==> src/rtl/mac_arbiter.sv <==
// -----------------------------------------------------------------------------
// mac_arbiter
//
// Purpose:
//   Two-requester round-robin arbiter in front of a single two-stage
//   multiply-accumulate engine. A granted requester streams LEN operand pairs
//   (x, y) with a valid/ready handshake. The MAC registers x*y at the accept
//   edge and adds that product into the accumulator on the following edge.
//   Two DRAIN cycles flush the final product, then a one-cycle DONE strobe
//   presents the 32-bit result and the owning requester id.
//
// Build option:
//   MAC_SAT_EN  defined   -> accumulator saturates at 32'hFFFF_FFFF and stays
//                            there for the rest of the job.
//               undefined -> accumulator wraps modulo 2^32.
//   The port list is identical in both builds.
//
// Parameters:
//   LEN_W        width of the per-job operand pair count.
//
// Ports:
//   i_Clk        clock; all state updates on the rising edge.
//   i_Rst        asynchronous active-high reset; aborts any job in flight.
//   i_req_N      job request from requester N (sampled only in IDLE).
//   i_len_N      pair count of requester N's job (latched on grant).
//   i_x_N/i_y_N  16-bit unsigned operands from requester N.
//   i_valid_N    operand pair from requester N is valid.
//   o_grant_N    requester N owns the MAC (grant edge through DONE).
//   o_ready_N    the MAC accepts a pair from requester N this cycle.
//   o_sum        result of the most recent job; holds until the next DONE.
//   o_done       one-cycle result strobe.
//   o_done_id    requester that owns o_sum.
// -----------------------------------------------------------------------------
module mac_arbiter #(
    parameter int LEN_W = 8
) (
    input  logic             i_Clk,
    input  logic             i_Rst,
    input  logic             i_req_0,
    input  logic             i_req_1,
    input  logic [LEN_W-1:0] i_len_0,
    input  logic [LEN_W-1:0] i_len_1,
    input  logic [15:0]      i_x_0,
    input  logic [15:0]      i_y_0,
    input  logic [15:0]      i_x_1,
    input  logic [15:0]      i_y_1,
    input  logic             i_valid_0,
    input  logic             i_valid_1,
    output logic             o_grant_0,
    output logic             o_grant_1,
    output logic             o_ready_0,
    output logic             o_ready_1,
    output logic [31:0]      o_sum,
    output logic             o_done,
    output logic             o_done_id
);

    typedef enum logic [1:0] {
        ST_IDLE  = 2'd0,
        ST_RUN   = 2'd1,
        ST_DRAIN = 2'd2,
        ST_DONE  = 2'd3
    } state_t;

    state_t           r_state;
    state_t           w_state_nxt;

    // Job context
    logic             r_owner;       // requester currently holding the MAC
    logic             r_last_grant;  // requester granted most recently
    logic [LEN_W-1:0] r_len;
    logic [LEN_W-1:0] r_cnt;         // pairs accepted so far
    logic             r_drain;       // second DRAIN cycle marker

    // MAC pipeline
    logic [31:0]      r_prod;
    logic [31:0]      r_acc;

    // Result registers
    logic [31:0]      r_sum;
    logic             r_done_id;

    // Combinational control
    logic             w_grant_en;
    logic             w_win_id;
    logic [LEN_W-1:0] w_win_len;
    logic             w_accept;
    logic [LEN_W-1:0] w_cnt_inc;
    logic [15:0]      w_x;
    logic [15:0]      w_y;
    logic [31:0]      w_prod;
    logic [31:0]      w_acc_sum;

    assign w_cnt_inc = r_cnt + LEN_W'(1);
    assign w_x       = r_owner ? i_x_1 : i_x_0;
    assign w_y       = r_owner ? i_y_1 : i_y_0;
    assign w_prod    = 32'(w_x) * 32'(w_y);

`ifdef MAC_SAT_EN
    // Carry out of the 33-bit sum means the true total exceeded 2^32-1.
    // Once pinned at all-ones, any further add carries again, so the value
    // holds for the remainder of the job without extra state.
    logic [32:0]      w_acc_wide;
    assign w_acc_wide = {1'b0, r_acc} + {1'b0, r_prod};
    assign w_acc_sum  = w_acc_wide[32] ? '1 : w_acc_wide[31:0];
`else
    assign w_acc_sum  = r_acc + r_prod;
`endif

    // -------------------------------------------------------------------------
    // State register
    // -------------------------------------------------------------------------
    always_ff @(posedge i_Clk or posedge i_Rst) begin
        if (i_Rst) begin
            r_state <= ST_IDLE;
        end else begin
            r_state <= w_state_nxt;
        end
    end

    // -------------------------------------------------------------------------
    // Next-state, arbitration and handshake outputs
    // -------------------------------------------------------------------------
    always_comb begin
        w_state_nxt = r_state;
        w_grant_en  = 1'b0;
        w_win_id    = 1'b0;
        w_accept    = 1'b0;
        o_ready_0   = 1'b0;
        o_ready_1   = 1'b0;

        // Round-robin tie-break: with both requests present the requester
        // that was not granted last wins.
        if (i_req_0 && i_req_1) begin
            w_win_id = ~r_last_grant;
        end else begin
            w_win_id = i_req_1;
        end
        w_win_len = w_win_id ? i_len_1 : i_len_0;

        case (r_state)
            ST_IDLE: begin
                if (i_req_0 || i_req_1) begin
                    w_grant_en  = 1'b1;
                    w_state_nxt = (w_win_len == '0) ? ST_DRAIN : ST_RUN;
                end
            end
            ST_RUN: begin
                o_ready_0 = ~r_owner;
                o_ready_1 = r_owner;
                w_accept  = r_owner ? i_valid_1 : i_valid_0;
                if (w_accept && (w_cnt_inc == r_len)) begin
                    w_state_nxt = ST_DRAIN;
                end
            end
            ST_DRAIN: begin
                if (r_drain) begin
                    w_state_nxt = ST_DONE;
                end
            end
            ST_DONE: begin
                w_state_nxt = ST_IDLE;
            end
            default: begin
                w_state_nxt = ST_IDLE;
            end
        endcase
    end

    // -------------------------------------------------------------------------
    // Job context, MAC pipeline and result registers
    // -------------------------------------------------------------------------
    always_ff @(posedge i_Clk or posedge i_Rst) begin
        if (i_Rst) begin
            r_owner      <= 1'b0;
            r_last_grant <= 1'b1;
            r_len        <= '0;
            r_cnt        <= '0;
            r_drain      <= 1'b0;
            r_prod       <= '0;
            r_acc        <= '0;
            r_sum        <= '0;
            r_done_id    <= 1'b0;
        end else if (w_grant_en) begin
            r_owner      <= w_win_id;
            r_last_grant <= w_win_id;
            r_len        <= w_win_len;
            r_cnt        <= '0;
            r_drain      <= 1'b0;
            r_prod       <= '0;
            r_acc        <= '0;
        end else begin
            case (r_state)
                ST_RUN: begin
                    // Accumulator always consumes the previous product; a
                    // bubble cycle loads a zero product so it adds nothing.
                    r_acc <= w_acc_sum;
                    if (w_accept) begin
                        r_prod <= w_prod;
                        r_cnt  <= w_cnt_inc;
                    end else begin
                        r_prod <= '0;
                    end
                end
                ST_DRAIN: begin
                    r_acc   <= w_acc_sum;
                    r_prod  <= '0;
                    r_drain <= ~r_drain;
                    // Last DRAIN edge: the final product was folded in on the
                    // previous edge, so w_acc_sum is the finished result.
                    if (r_drain) begin
                        r_sum     <= w_acc_sum;
                        r_done_id <= r_owner;
                    end
                end
                default: begin
                end
            endcase
        end
    end

    // Grant spans every non-IDLE state, so it is a pure decode of the FSM.
    assign o_grant_0 = (r_state != ST_IDLE) && !r_owner;
    assign o_grant_1 = (r_state != ST_IDLE) && r_owner;
    assign o_done    = (r_state == ST_DONE);
    assign o_sum     = r_sum;
    assign o_done_id = r_done_id;

endmodule

==> config.mk <==
export PLATFORM = asap7
export DESIGN_NAME = mac_arbiter
export DESIGN_NICKNAME = d
export VERILOG_FILES = /design/src/rtl/mac_arbiter.sv
export SDC_FILE = /design/constraint.sdc
export NUM_CORES = 1
export LEC_CHECK = 0
export ABC_AREA = 1
export BUFFER_PORTS_ARGS = -buffer_cell BUFx3_ASAP7_75t_R
export CORE_ASPECT_RATIO = 0.8
export CORE_MARGIN = 0.75
export CORE_UTILIZATION = 50
export CORNER = TC
export CTS_CLUSTER_SIZE = 30
export DETAILED_ROUTE_END_ITERATION = 6
export GPL_ROUTABILITY_DRIVEN = 0
export GPL_TIMING_DRIVEN = 0
export HOLD_SLACK_MARGIN = 12.0
export PLACE_DENSITY = 0.71
export SYNTH_ARGS = -nofsm -noshare
export SYNTH_HDL_FRONTEND = slang
export SYNTH_SLANG_ARGS = --single-unit
export TNS_END_PERCENT = 5
==> constraint.sdc <==
# times in ps, capacitances in fF
create_clock -name i_Clk -period 1530 [get_ports i_Clk]
set_clock_uncertainty 15 [all_clocks]
set_input_delay 229.5 -clock i_Clk [delete_from_list [all_inputs] [get_ports i_Clk]]
set_output_delay 229.5 -clock i_Clk [all_outputs]
set_load 0.5 [all_outputs]
=== After elaboration in Yosys (flattened, before gate mapping) ===
Cells that the tools add are included.

* Mux-type cells: 25
* Reductions and logical operators: 18
* Bitwise gates (word level): 4
* $mul: 1
* Eq/ne operators: 7
* Add/sub/neg operators: 2

{| class="wikitable"
|+ Operators by type and width
! cell !! count
|-
| two-way mux 32 bit || 4
|-
| case mux 32 bit (2 select lines) || 1
|-
| adder 32 bit || 1
|-
| multiplier 16 x 16 -> 32 bit || 1
|-
| two-way mux 16 bit || 2
|-
| two-way mux 8 bit || 4
|-
| nonzero test 2 bit || 5
|-
| two-way mux 1 bit || 9
|-
| adder 8 x 1 -> 8 bit, second input constant || 1
|-
| equality test 8 bit || 1
|-
| zero test 8 bit || 1
|-
| two-way mux 2 bit || 4
|-
| case mux 2 bit (4 select lines) || 1
|-
| != test 2 bit, second input constant || 3
|-
| AND reduction 3 bit || 2
|-
| equality test 2 bit, second input constant || 2
|-
| logical AND 1 bit || 4
|-
| NOT 1 bit || 4
|-
| nonzero test 3 bit || 1
|-
| equality test 2 x 1 -> 1 bit, second input constant || 1
|-
| zero test 2 bit || 1
|-
| AND reduction 2 bit || 1
|-
| OR reduction 2 bit || 1
|-
| zero test 1 bit || 1
|-
| logical OR 1 bit || 1
|}

* Input bits: 86
* Flip-flop bits (word level): 118
* Output and inout bits: 38
* Logic and storage cells: 67

=== Longest topological paths before layout ===
Gate-level depths: netlist (run 1).

* Depth in word-level cells: 7
* Mapped depth: 34
* Gate-level depth less buffers: 30

=== Least setup slack after synthesis (run 1) ===
Ideal clock, no wire load.

* Kind: input port to flip-flop
* From: input port i_x_0[1]
* To: register r_prod[29]
* Setup time: 26.9 ps
* Cell stages on the path: 31
* Required time: 1488.1 ps
* Arrival time: 1066.1 ps
* Path buffers: 1
* Setup slack: 422.0 ps
* Cells stage by stage: NAND2x1 OAI21x1 BUFx2 INVx1 NOR2x1 FAx1 INVx1 FAx1 INVx1 AND3x1 FAx1 INVx1 XOR2x2 FAx1 XOR2x2 NAND2x1 OAI21x1 FAx1 INVx1 AO21x1 AO21x1 AO21x1 AO21x1 AO21x1 NAND2x1 AOI21x1 AO21x1 AOI21x1 OAI21x1 AO21x1 OAI22x1

* Word-level cells in the longest chain between the ends: 5

{| class="wikitable"
|+ RTL lines
! what !! line !! source
|-
| start: declaration || 43 || <nowiki>input logic [15:0] i_x_0,</nowiki>
|-
| two-way mux 16 bit || 95 || <nowiki>assign w_x = r_owner ? i_x_1 : i_x_0;</nowiki>
|-
| multiplier 16 x 16 -> 32 bit || 97 || <nowiki>assign w_prod = 32'(w_x) * 32'(w_y);</nowiki>
|-
| two-way mux 32 bit || 198 || <nowiki>if (w_accept) begin</nowiki>
|-
| case mux 32 bit (2 select lines) || 193 || <nowiki>case (r_state)</nowiki>
|-
| two-way mux 32 bit || 184 || <nowiki>end else if (w_grant_en) begin</nowiki>
|-
| end signal: assignment || 199 || <nowiki>r_prod <= w_prod;</nowiki>
|-
| end: declaration || 76 || <nowiki>logic [31:0] r_prod;</nowiki>
|}

Every way passes these cells.
A chain may end at the register's enable or synchronous reset.

=== Worst setup path in the final report (run 1) ===
* From: register r_owner
* To: register r_prod[29]

* Word-level cells in the longest chain between the ends: 5
* Elaborated cells on any way between the ends: 8
* Those cells by class: 1 x mul; 7 x mux

{| class="wikitable"
|+ RTL lines
! what !! line !! source
|-
| start: declaration || 69 || <nowiki>logic r_owner;</nowiki>
|-
| start signal: assignment || 185 || <nowiki>r_owner <= w_win_id;</nowiki>
|-
| two-way mux 16 bit (tied with other cells) || 95 ||
|-
| multiplier 16 x 16 -> 32 bit or two-way mux 1 bit (tied branches) || 97, 141 ||
|-
| two-way mux 32 bit * || 198 ||
|-
| case mux 32 bit (2 select lines) * || 193 ||
|-
| two-way mux 32 bit * || 184 ||
|}

Mark *: on every way between the ends. The rest lies on a longest branch, timed or not.

==> results of run 1 <==
final cells by class:
class	count	area (sq um)	area share, %
Clock buffer	24	6.619	2.600
Clock inverter	8	0.7144	0.2806
Buffer	69	5.336	2.096
Timing Repair Buffer	125	11.63	4.570
Tap cell	140	4.082	1.603
Multi-Input combinational cell	1294	157.5	61.85
Sequential cell	118	44.73	17.57
Inverter	429	18.84	7.399
Tie cell	118	5.161	2.027
kinds of logic (layout without fill, tap and decap cells):
group,Yosys count,after routing,synth area share [%]
compound gates,307,307,15.09
xor+xnor,184,184,13.05
fa+ha+maj,195,195,17.48
buf+inv,498,655,10.66
flops,118,118,19.76
other cells,1,118,0.01932
simple gates,608,608,23.93
registers in the layout, indices dropped and copies added, names as in the netlist:
signal and count:
o_done_id 1, o_sum 32, r_acc 32, r_cnt 8, r_drain 1, r_last_grant 1, r_len 8, r_owner 1
r_prod 32, r_state 2
final timing paths:
path / slack, ps / depth (start not counted) / startpoint / to
worst min-delay path: 46 / 1 / r_len[7] / r_len[7]
worst max register to register: 319 / 33 / r_owner / r_prod[29]
worst min register to register: 46 / 1 / r_len[7] / r_len[7]
max in group asynchronous: 1242 / 3 / i_Rst / r_acc[8]
min in group asynchronous: 153 / 2 / i_Rst / r_drain
worst max-delay path: 319 / 33 / r_owner / r_prod[29]
placed cells by master (no fill, tap or decap), types with 4 or more instances in the layout:
cell / n
INVx1: 426
AND2x2: 257
FAx1: 192
XOR2x2: 153
NAND2x1: 146
NOR2x1: 140
BUFx3: 123
DFFASRHQNx1: 118
TIEHIx1: 118
AO21x1: 111
BUFx2: 66
OAI22x1: 39
AOI21x1: 36
OA21x2: 34
OAI21x1: 32
AND3x1: 29
XNOR2x2: 28
AO32x1: 20
BUFx16f: 16
AO22x1: 15
NAND2x2: 13
OR3x1: 8
OR2x2: 8
AO221x1: 6
INVx3: 5
OA211x2: 5
BUFx8: 5
AOI22x1: 4
stage by stage:
stage	worst slack (ps)	instance area, sq um	hold WS, ps	std cells
after floorplan	422.0	231.5	42.97	2028
final	319.4	254.6	46.26	2325
after global routing	261.3	254.6	47.67	2325
after CTS	315.4	254.6	47.20	2325
after global placement	307.3	246.4	45.86	2291
after detailed placement	300.3	247.3	46.40	2293
routing by layer:
layer | up-vias | GRT usage, % | wire [microns]
M4 | 121 | 2.621 | 507
M6 | 0 | 0 | 0
M7 | - | 0 | 0
M2 | 8915 | 27.91 | 1756
M1 | 5752 | - | -
M3 | 1007 | 21.98 | 2244
M5 | 0 | 1.832 | 88
==> results by group, run 1 <==
Clock network
  • Clk pin slew, worst setup/hold paths: 12 ps
  • Clock sink count: 118
  • H-tree depth: 4
  • CTS root buf: BUFx8
  • Cts hold-fix bufs: 0
  • Post-CTS setup buffer count: 0
  • Num CTS Buffers: 17
  • CTS tree: built
  • Resized cells post-CTS: 0
  • Clock insertion delay at the later pin of the skew report: 79 ps
  • Clk buf depth: 2

STA
  • # setup viols final: 0
  • Fin. Hold Viols: 0
  • F_max: 0.8261 GHz
  • Setup Total Neg Slack: 0 ps
  • Slew HR: 59.63%
  • Max Slew Vio Count: 0
  • Minimum clock period: 1211 ps
  • Final Cycle Share: 79.12%
  • Worst-Margin Slew: 129.2 ps
  • Unrepaired setup endpoints after global routing: false

Setup path
  • CP dominant cell by count: AO21x1
  • CP Class: reg2reg
  • Maximum fanout along the worst path: 10
  • Setup crit end kind: register
  • Top delay family on crit path: compound AO/OA/AOI/OAI gates
  • Critical Path Source Type: register
  • Worst Path Buf+Inv: 8
  • Slowest stage cell, crit path: FAx1
  • CP arrival: 1248 ps
  • Crit path required time: 1568 ps
  • Crit path largest cell delay: 77 ps

GRT
  • Largest net degree at the start of global routing: 48
  • Gr usage total: 11.12%
  • First-pass GRT wire length: 7562 microns
  • Number of global-route vias before repair: 15100
  • Total gr overflow: 0

Synthesis
  • Synth top area share: 19.76%
  • Predominant post-synthesis flop cell: DFFASRHQNx1
  • Synthesized area per cell: 0.1185 sq um
  • Area contributors post-synth: DFFASRHQNx1 (20%), FAx1 (17%), XOR2x2 (11%)
  • Cell type with the highest aggregate area in the netlist: DFFASRHQNx1
  • Async S/R FF share, synth: 100.0%
  • Post-synthesis cell count: 1911
  • Synth cell count leaders: INVx1 (427), AND2x2 (257), FAx1 (192)
  • #FFs+latches synth: 118
  • Top-count cell post-synth: INVx1
  • Netlist cell types: 39
  • Synthesized area: 226.4 sq um
  • Number of synthesis warnings: 1
  • Sequential area share after synthesis: 19.76%

Placed design
  • PortBufs: 123
  • DP HPWL: 3938 microns

Finish
  • Area grow syn2layout: 12.46%
  • Net count reported at finish: 2450
  • Util after Layout: 56.69%
  • Share of cells above drive strength 1: 33.46%
  • Fill cells: 2390
  • Antenna diodes: 0

Routing
  • ANT nets after route: 0
  • DRT iter0 DRCs: 385
  • Vias: 15800
  • Residual DRC: 0
  • DRT Wirelength: 4597 microns
  • Routed length per instance: 1.977 microns
  • DR pass1 iterations: 4
  • Via density: 6.794

Run
  • Max cap viols: 0

Die
  • Die width: 25.29 microns
  • Core area: 449.1 sq um
  • Initial Utilization: 50.42%
  • Die ar.: 519.3 sq um
  • Die height: 20.53 microns
  • Top Ports: 124
  • Rows: 70

Hold path
  • Min-delay worst type: reg2reg

Run status
  • Status: finished clean
Power of run 1 is not shown: default switching activity piles up to over one toggle a cycle in this logic, so the estimate is an artifact.
==> run 2, diff against run 1 <==
ABC_AREA = 0   (was 1)
PLACE_DENSITY = 0.74   (was 0.71)
clock period = 1040 ps   (was 1530 ps; I/O delays follow)
==> run 2 against run 1 <==
- wire length grew 6.5%
- largest cell class unchanged
- synthesized cell count decreased by 1.7%
- flip-flop and latch count did not move
- critical path type unchanged
- die area up 1.8%
==> results by group, run 2 <==
Routing
  • Via density: 7.001 (+3.1%)
  • ANT nets after route: 0 (unchanged)
  • Vias: 16680 (+5.6%)
  • DRT iter0 DRCs: 342 (-11%)
  • Residual DRC: 0 (unchanged)
  • Routed length per instance: 2.055 microns (+3.9%)
  • DR pass1 iterations: 4 (unchanged)
  • DRT Wirelength: 4894 microns (+6.5%)

Die
  • Initial Utilization: 50.93% (+0.51 points)
  • Die ar.: 528.7 sq um (+1.8%)
  • Core area: 453.1 sq um (+0.91%)
  • Die width: 25.52 microns (+0.91%)
  • Rows: 70 (unchanged)
  • Die height: 20.72 microns (+0.90%)
  • Top Ports: 124 (unchanged)

Setup path
  • CP Class: reg2reg
  • Crit path required time: 1080 ps (-488 ps)
  • Crit path largest cell delay: 60 ps (-17 ps)
  • Setup crit end kind: register
  • CP arrival: 1074 ps (-174 ps)
  • Slowest stage cell, crit path: DFFASRHQNx1
  • Maximum fanout along the worst path: 10 (unchanged)
  • Critical Path Source Type: register

Synthesis
  • Synthesized area per cell: 0.1229 sq um (+3.7%)
  • #FFs+latches synth: 118 (unchanged)
  • Netlist cell types: 41 (+5.1%)
  • Top-count cell post-synth: INVx1
  • Area contributors post-synth: DFFASRHQNx1 (19%), FAx1 (17%), AND2x2 (9.7%)
  • Async S/R FF share, synth: 100.0% (unchanged)
  • Synth cell count leaders: INVx1 (352), AND2x2 (256), FAx1 (192)
  • Predominant post-synthesis flop cell: DFFASRHQNx1
  • Synthesized area: 230.8 sq um (+1.9%)
  • Number of synthesis warnings: 1 (unchanged)
  • Sequential area share after synthesis: 19.38% (-0.38 points)
  • Cell type with the highest aggregate area in the netlist: DFFASRHQNx1
  • Synth top area share: 19.38% (-0.38 points)
  • Post-synthesis cell count: 1878 (-1.7%)

Finish
  • Antenna diodes: 0 (unchanged)
  • Commonest non-fill, non-tap cells in the layout: INVx1 (349), AND2x2 (254), BUFx3 (214), FAx1 (192), NAND2x1 (131)
  • Commonest non-fill, non-tap cell in the layout: INVx1
  • Fill cells: 2276 (-4.8%)
  • Area used by multi-input combinational logic: 165.1 sq um (+4.8%)
  • Share of cells above drive strength 1: 44.92% (+11 points)
  • Net count reported at finish: 2507 (+2.3%)
  • Area grow syn2layout: 17.39%
  • Final instance area: 270.9 sq um (+6.4%)
  • FF+latch area: 44.73 sq um (unchanged)
  • Finished Layout Cells: 2382 (+2.5%)

Clock network
  • Clock sink count: 118 (unchanged)
  • Cts hold-fix bufs: 0 (unchanged)
  • CTS tree: built
  • Clk buf depth: 2 (unchanged)
  • CTS root buf: BUFx8
  • H-tree depth: 4 (unchanged)
  • Clk pin slew, worst setup/hold paths: 13 ps (about the same)
  • Num CTS Buffers: 17 (unchanged)
  • Clock insertion delay at the later pin of the skew report: 80 ps (about the same)

GRT
  • Number of global-route vias before repair: 15520 (+2.8%)
  • Total gr overflow: 0 (unchanged)
  • Largest net degree at the start of global routing: 46 (-4.2%)
  • Gr usage total: 11.27% (+0.15 points)
  • First-pass GRT wire length: 7748 microns (+2.5%)

STA
  • Fin. Hold Viols: 0 (unchanged)
  • F_max: 0.9668 GHz (+17%)
  • Unrepaired setup endpoints after global routing: true
  • Worst-Margin Slew: 139.1 ps (+9.890 ps)
  • Slew HR: 56.54% (-3.1 points)
  • Final Cycle Share: 99.45% (+20 points)
  • Final worst setup slack: 5.701 ps (-313.7 ps)
  • Max Slew Vio Count: 0 (unchanged)
  • Minimum clock period: 1034 ps (-176.3 ps)
  • # setup viols final: 0 (unchanged)

Placed design
  • Placed Instance Area: 252.4 sq um (+2.1%)
  • Dpl ws: -165.1 ps (-465.3 ps)
  • Placed Cells: 2260 (-1.4%)
  • DP HPWL: 4067 microns (+3.3%)
  • PortBufs: 123 (unchanged)

Run status
  • Status: finished clean

Hold path
  • Min-delay worst type: reg2reg

Run
  • Max cap viols: 0 (unchanged)
==> run 2: cell types whose count changed in the layout (fill, tap and decap cells not counted), sizes merged, moves of 19 or more <==
| cell | previous run | this run |
|---|---|---|
| INV | 437 | 362 |
| AO21 | 111 | 84 |
| MAJ | 3 | 55 |
| XNOR2 | 29 | 111 |
| BUF | 218 | 321 |
| OR2 | 8 | 46 |
| OR3 | 8 | 28 |
| NAND2 | 159 | 137 |
| NOR2 | 140 | 52 |
| OAI21 | 32 | 12 |
| OA211 | 5 | 24 |
| XOR2 | 155 | 85 |
| OAI22 | 39 | 58 |
| OA21 | 34 | 56 |
==> run 2: cell type report <==
class / count / share of cell area [%]
multi-input combinational: 1322 / 60.94
sequential: 118 / 16.51
timing repair buffer: 216 / 7.389
inverter: 352 / 5.715
buffer: 84 / 3.358
clock buffer: 21 / 2.201
tie: 118 / 1.905
tap: 140 / 1.507
clock inverter: 11 / 0.4790
==> run 2: worst max-delay path: cells and delay by family (launching register included) <==
family / cells / cell delay [ps]
compound gates: 11 / 277
xor+xnor: 5 / 182
simple gates: 7 / 177
buf+inv: 4 / 114
flops: 1 / 60
fa+ha+maj: 4 / 174
==> run 2: routing by layer <==
metal  share of wire, %  vias to the layer above  global-route usage [%]  wire (microns)
M7                    0                        -                       0               0
M6                    0                        0                       0               0
M5                  2.2                        0                   1.732             109
M4                   12                      115                   3.221             598
M3                   49                     1067                   22.31            2404
M2                   36                     9470                   27.85            1780
M1                    -                     6025                       -               -
==> run 2: metrics by stage <==
step | util (%) | TNS (ps) | hold slack [ps]
floorplan | - | -18.94 | 43.11
global placement | 55.49 | -1349 | 45.66
detailed placement | 55.69 | -1516 | 45.56
CTS | 58.70 | 0 | 45.41
global route | 59.79 | -123.4 | 48.23
finish | 59.79 | 0 | 45.58
==> run 2: logic make-up (layout without fill, tap and decap cells) <==
| family | count (synthesis) | count (layout) | synth area share [%] |
|---|---|---|---|
| buffers and inverters | 437 | 684 | 9.388 |
| other | 1 | 118 | 0.01895 |
| and+or+nand+nor | 578 | 578 | 22.25 |
| DFF | 118 | 118 | 19.38 |
| AOI/OAI and AO/OA | 301 | 301 | 15.23 |
| adders and majority gates | 247 | 247 | 20.11 |
| xor gates and xnor gates | 196 | 196 | 13.63 |
==> run 2: path summary, 6_finish.rpt <==
check | from | slack, ps | endpoint | cells after the start
worst max register to register | r_owner | 6 | r_prod[31] | 31
max in group asynchronous | i_Rst | 803 | r_last_grant | 3
worst min register to register | r_len[3] | 46 | r_len[3] | 1
worst max-delay path | r_owner | 6 | r_prod[31] | 31
min in group asynchronous | i_Rst | 80 | o_sum[8] | 2
worst min-delay path | r_len[3] | 46 | r_len[3] | 1
==> run 2: repair_timing <==
item                                    4_1_cts  5_1_grt
endpoints found under the setup margin       16       10
setup buffers                                50       37
resized for setup                            60       33
gates cloned                                  0        4
pin swaps                                    46       71
Power of run 2 is left out for the same reason.
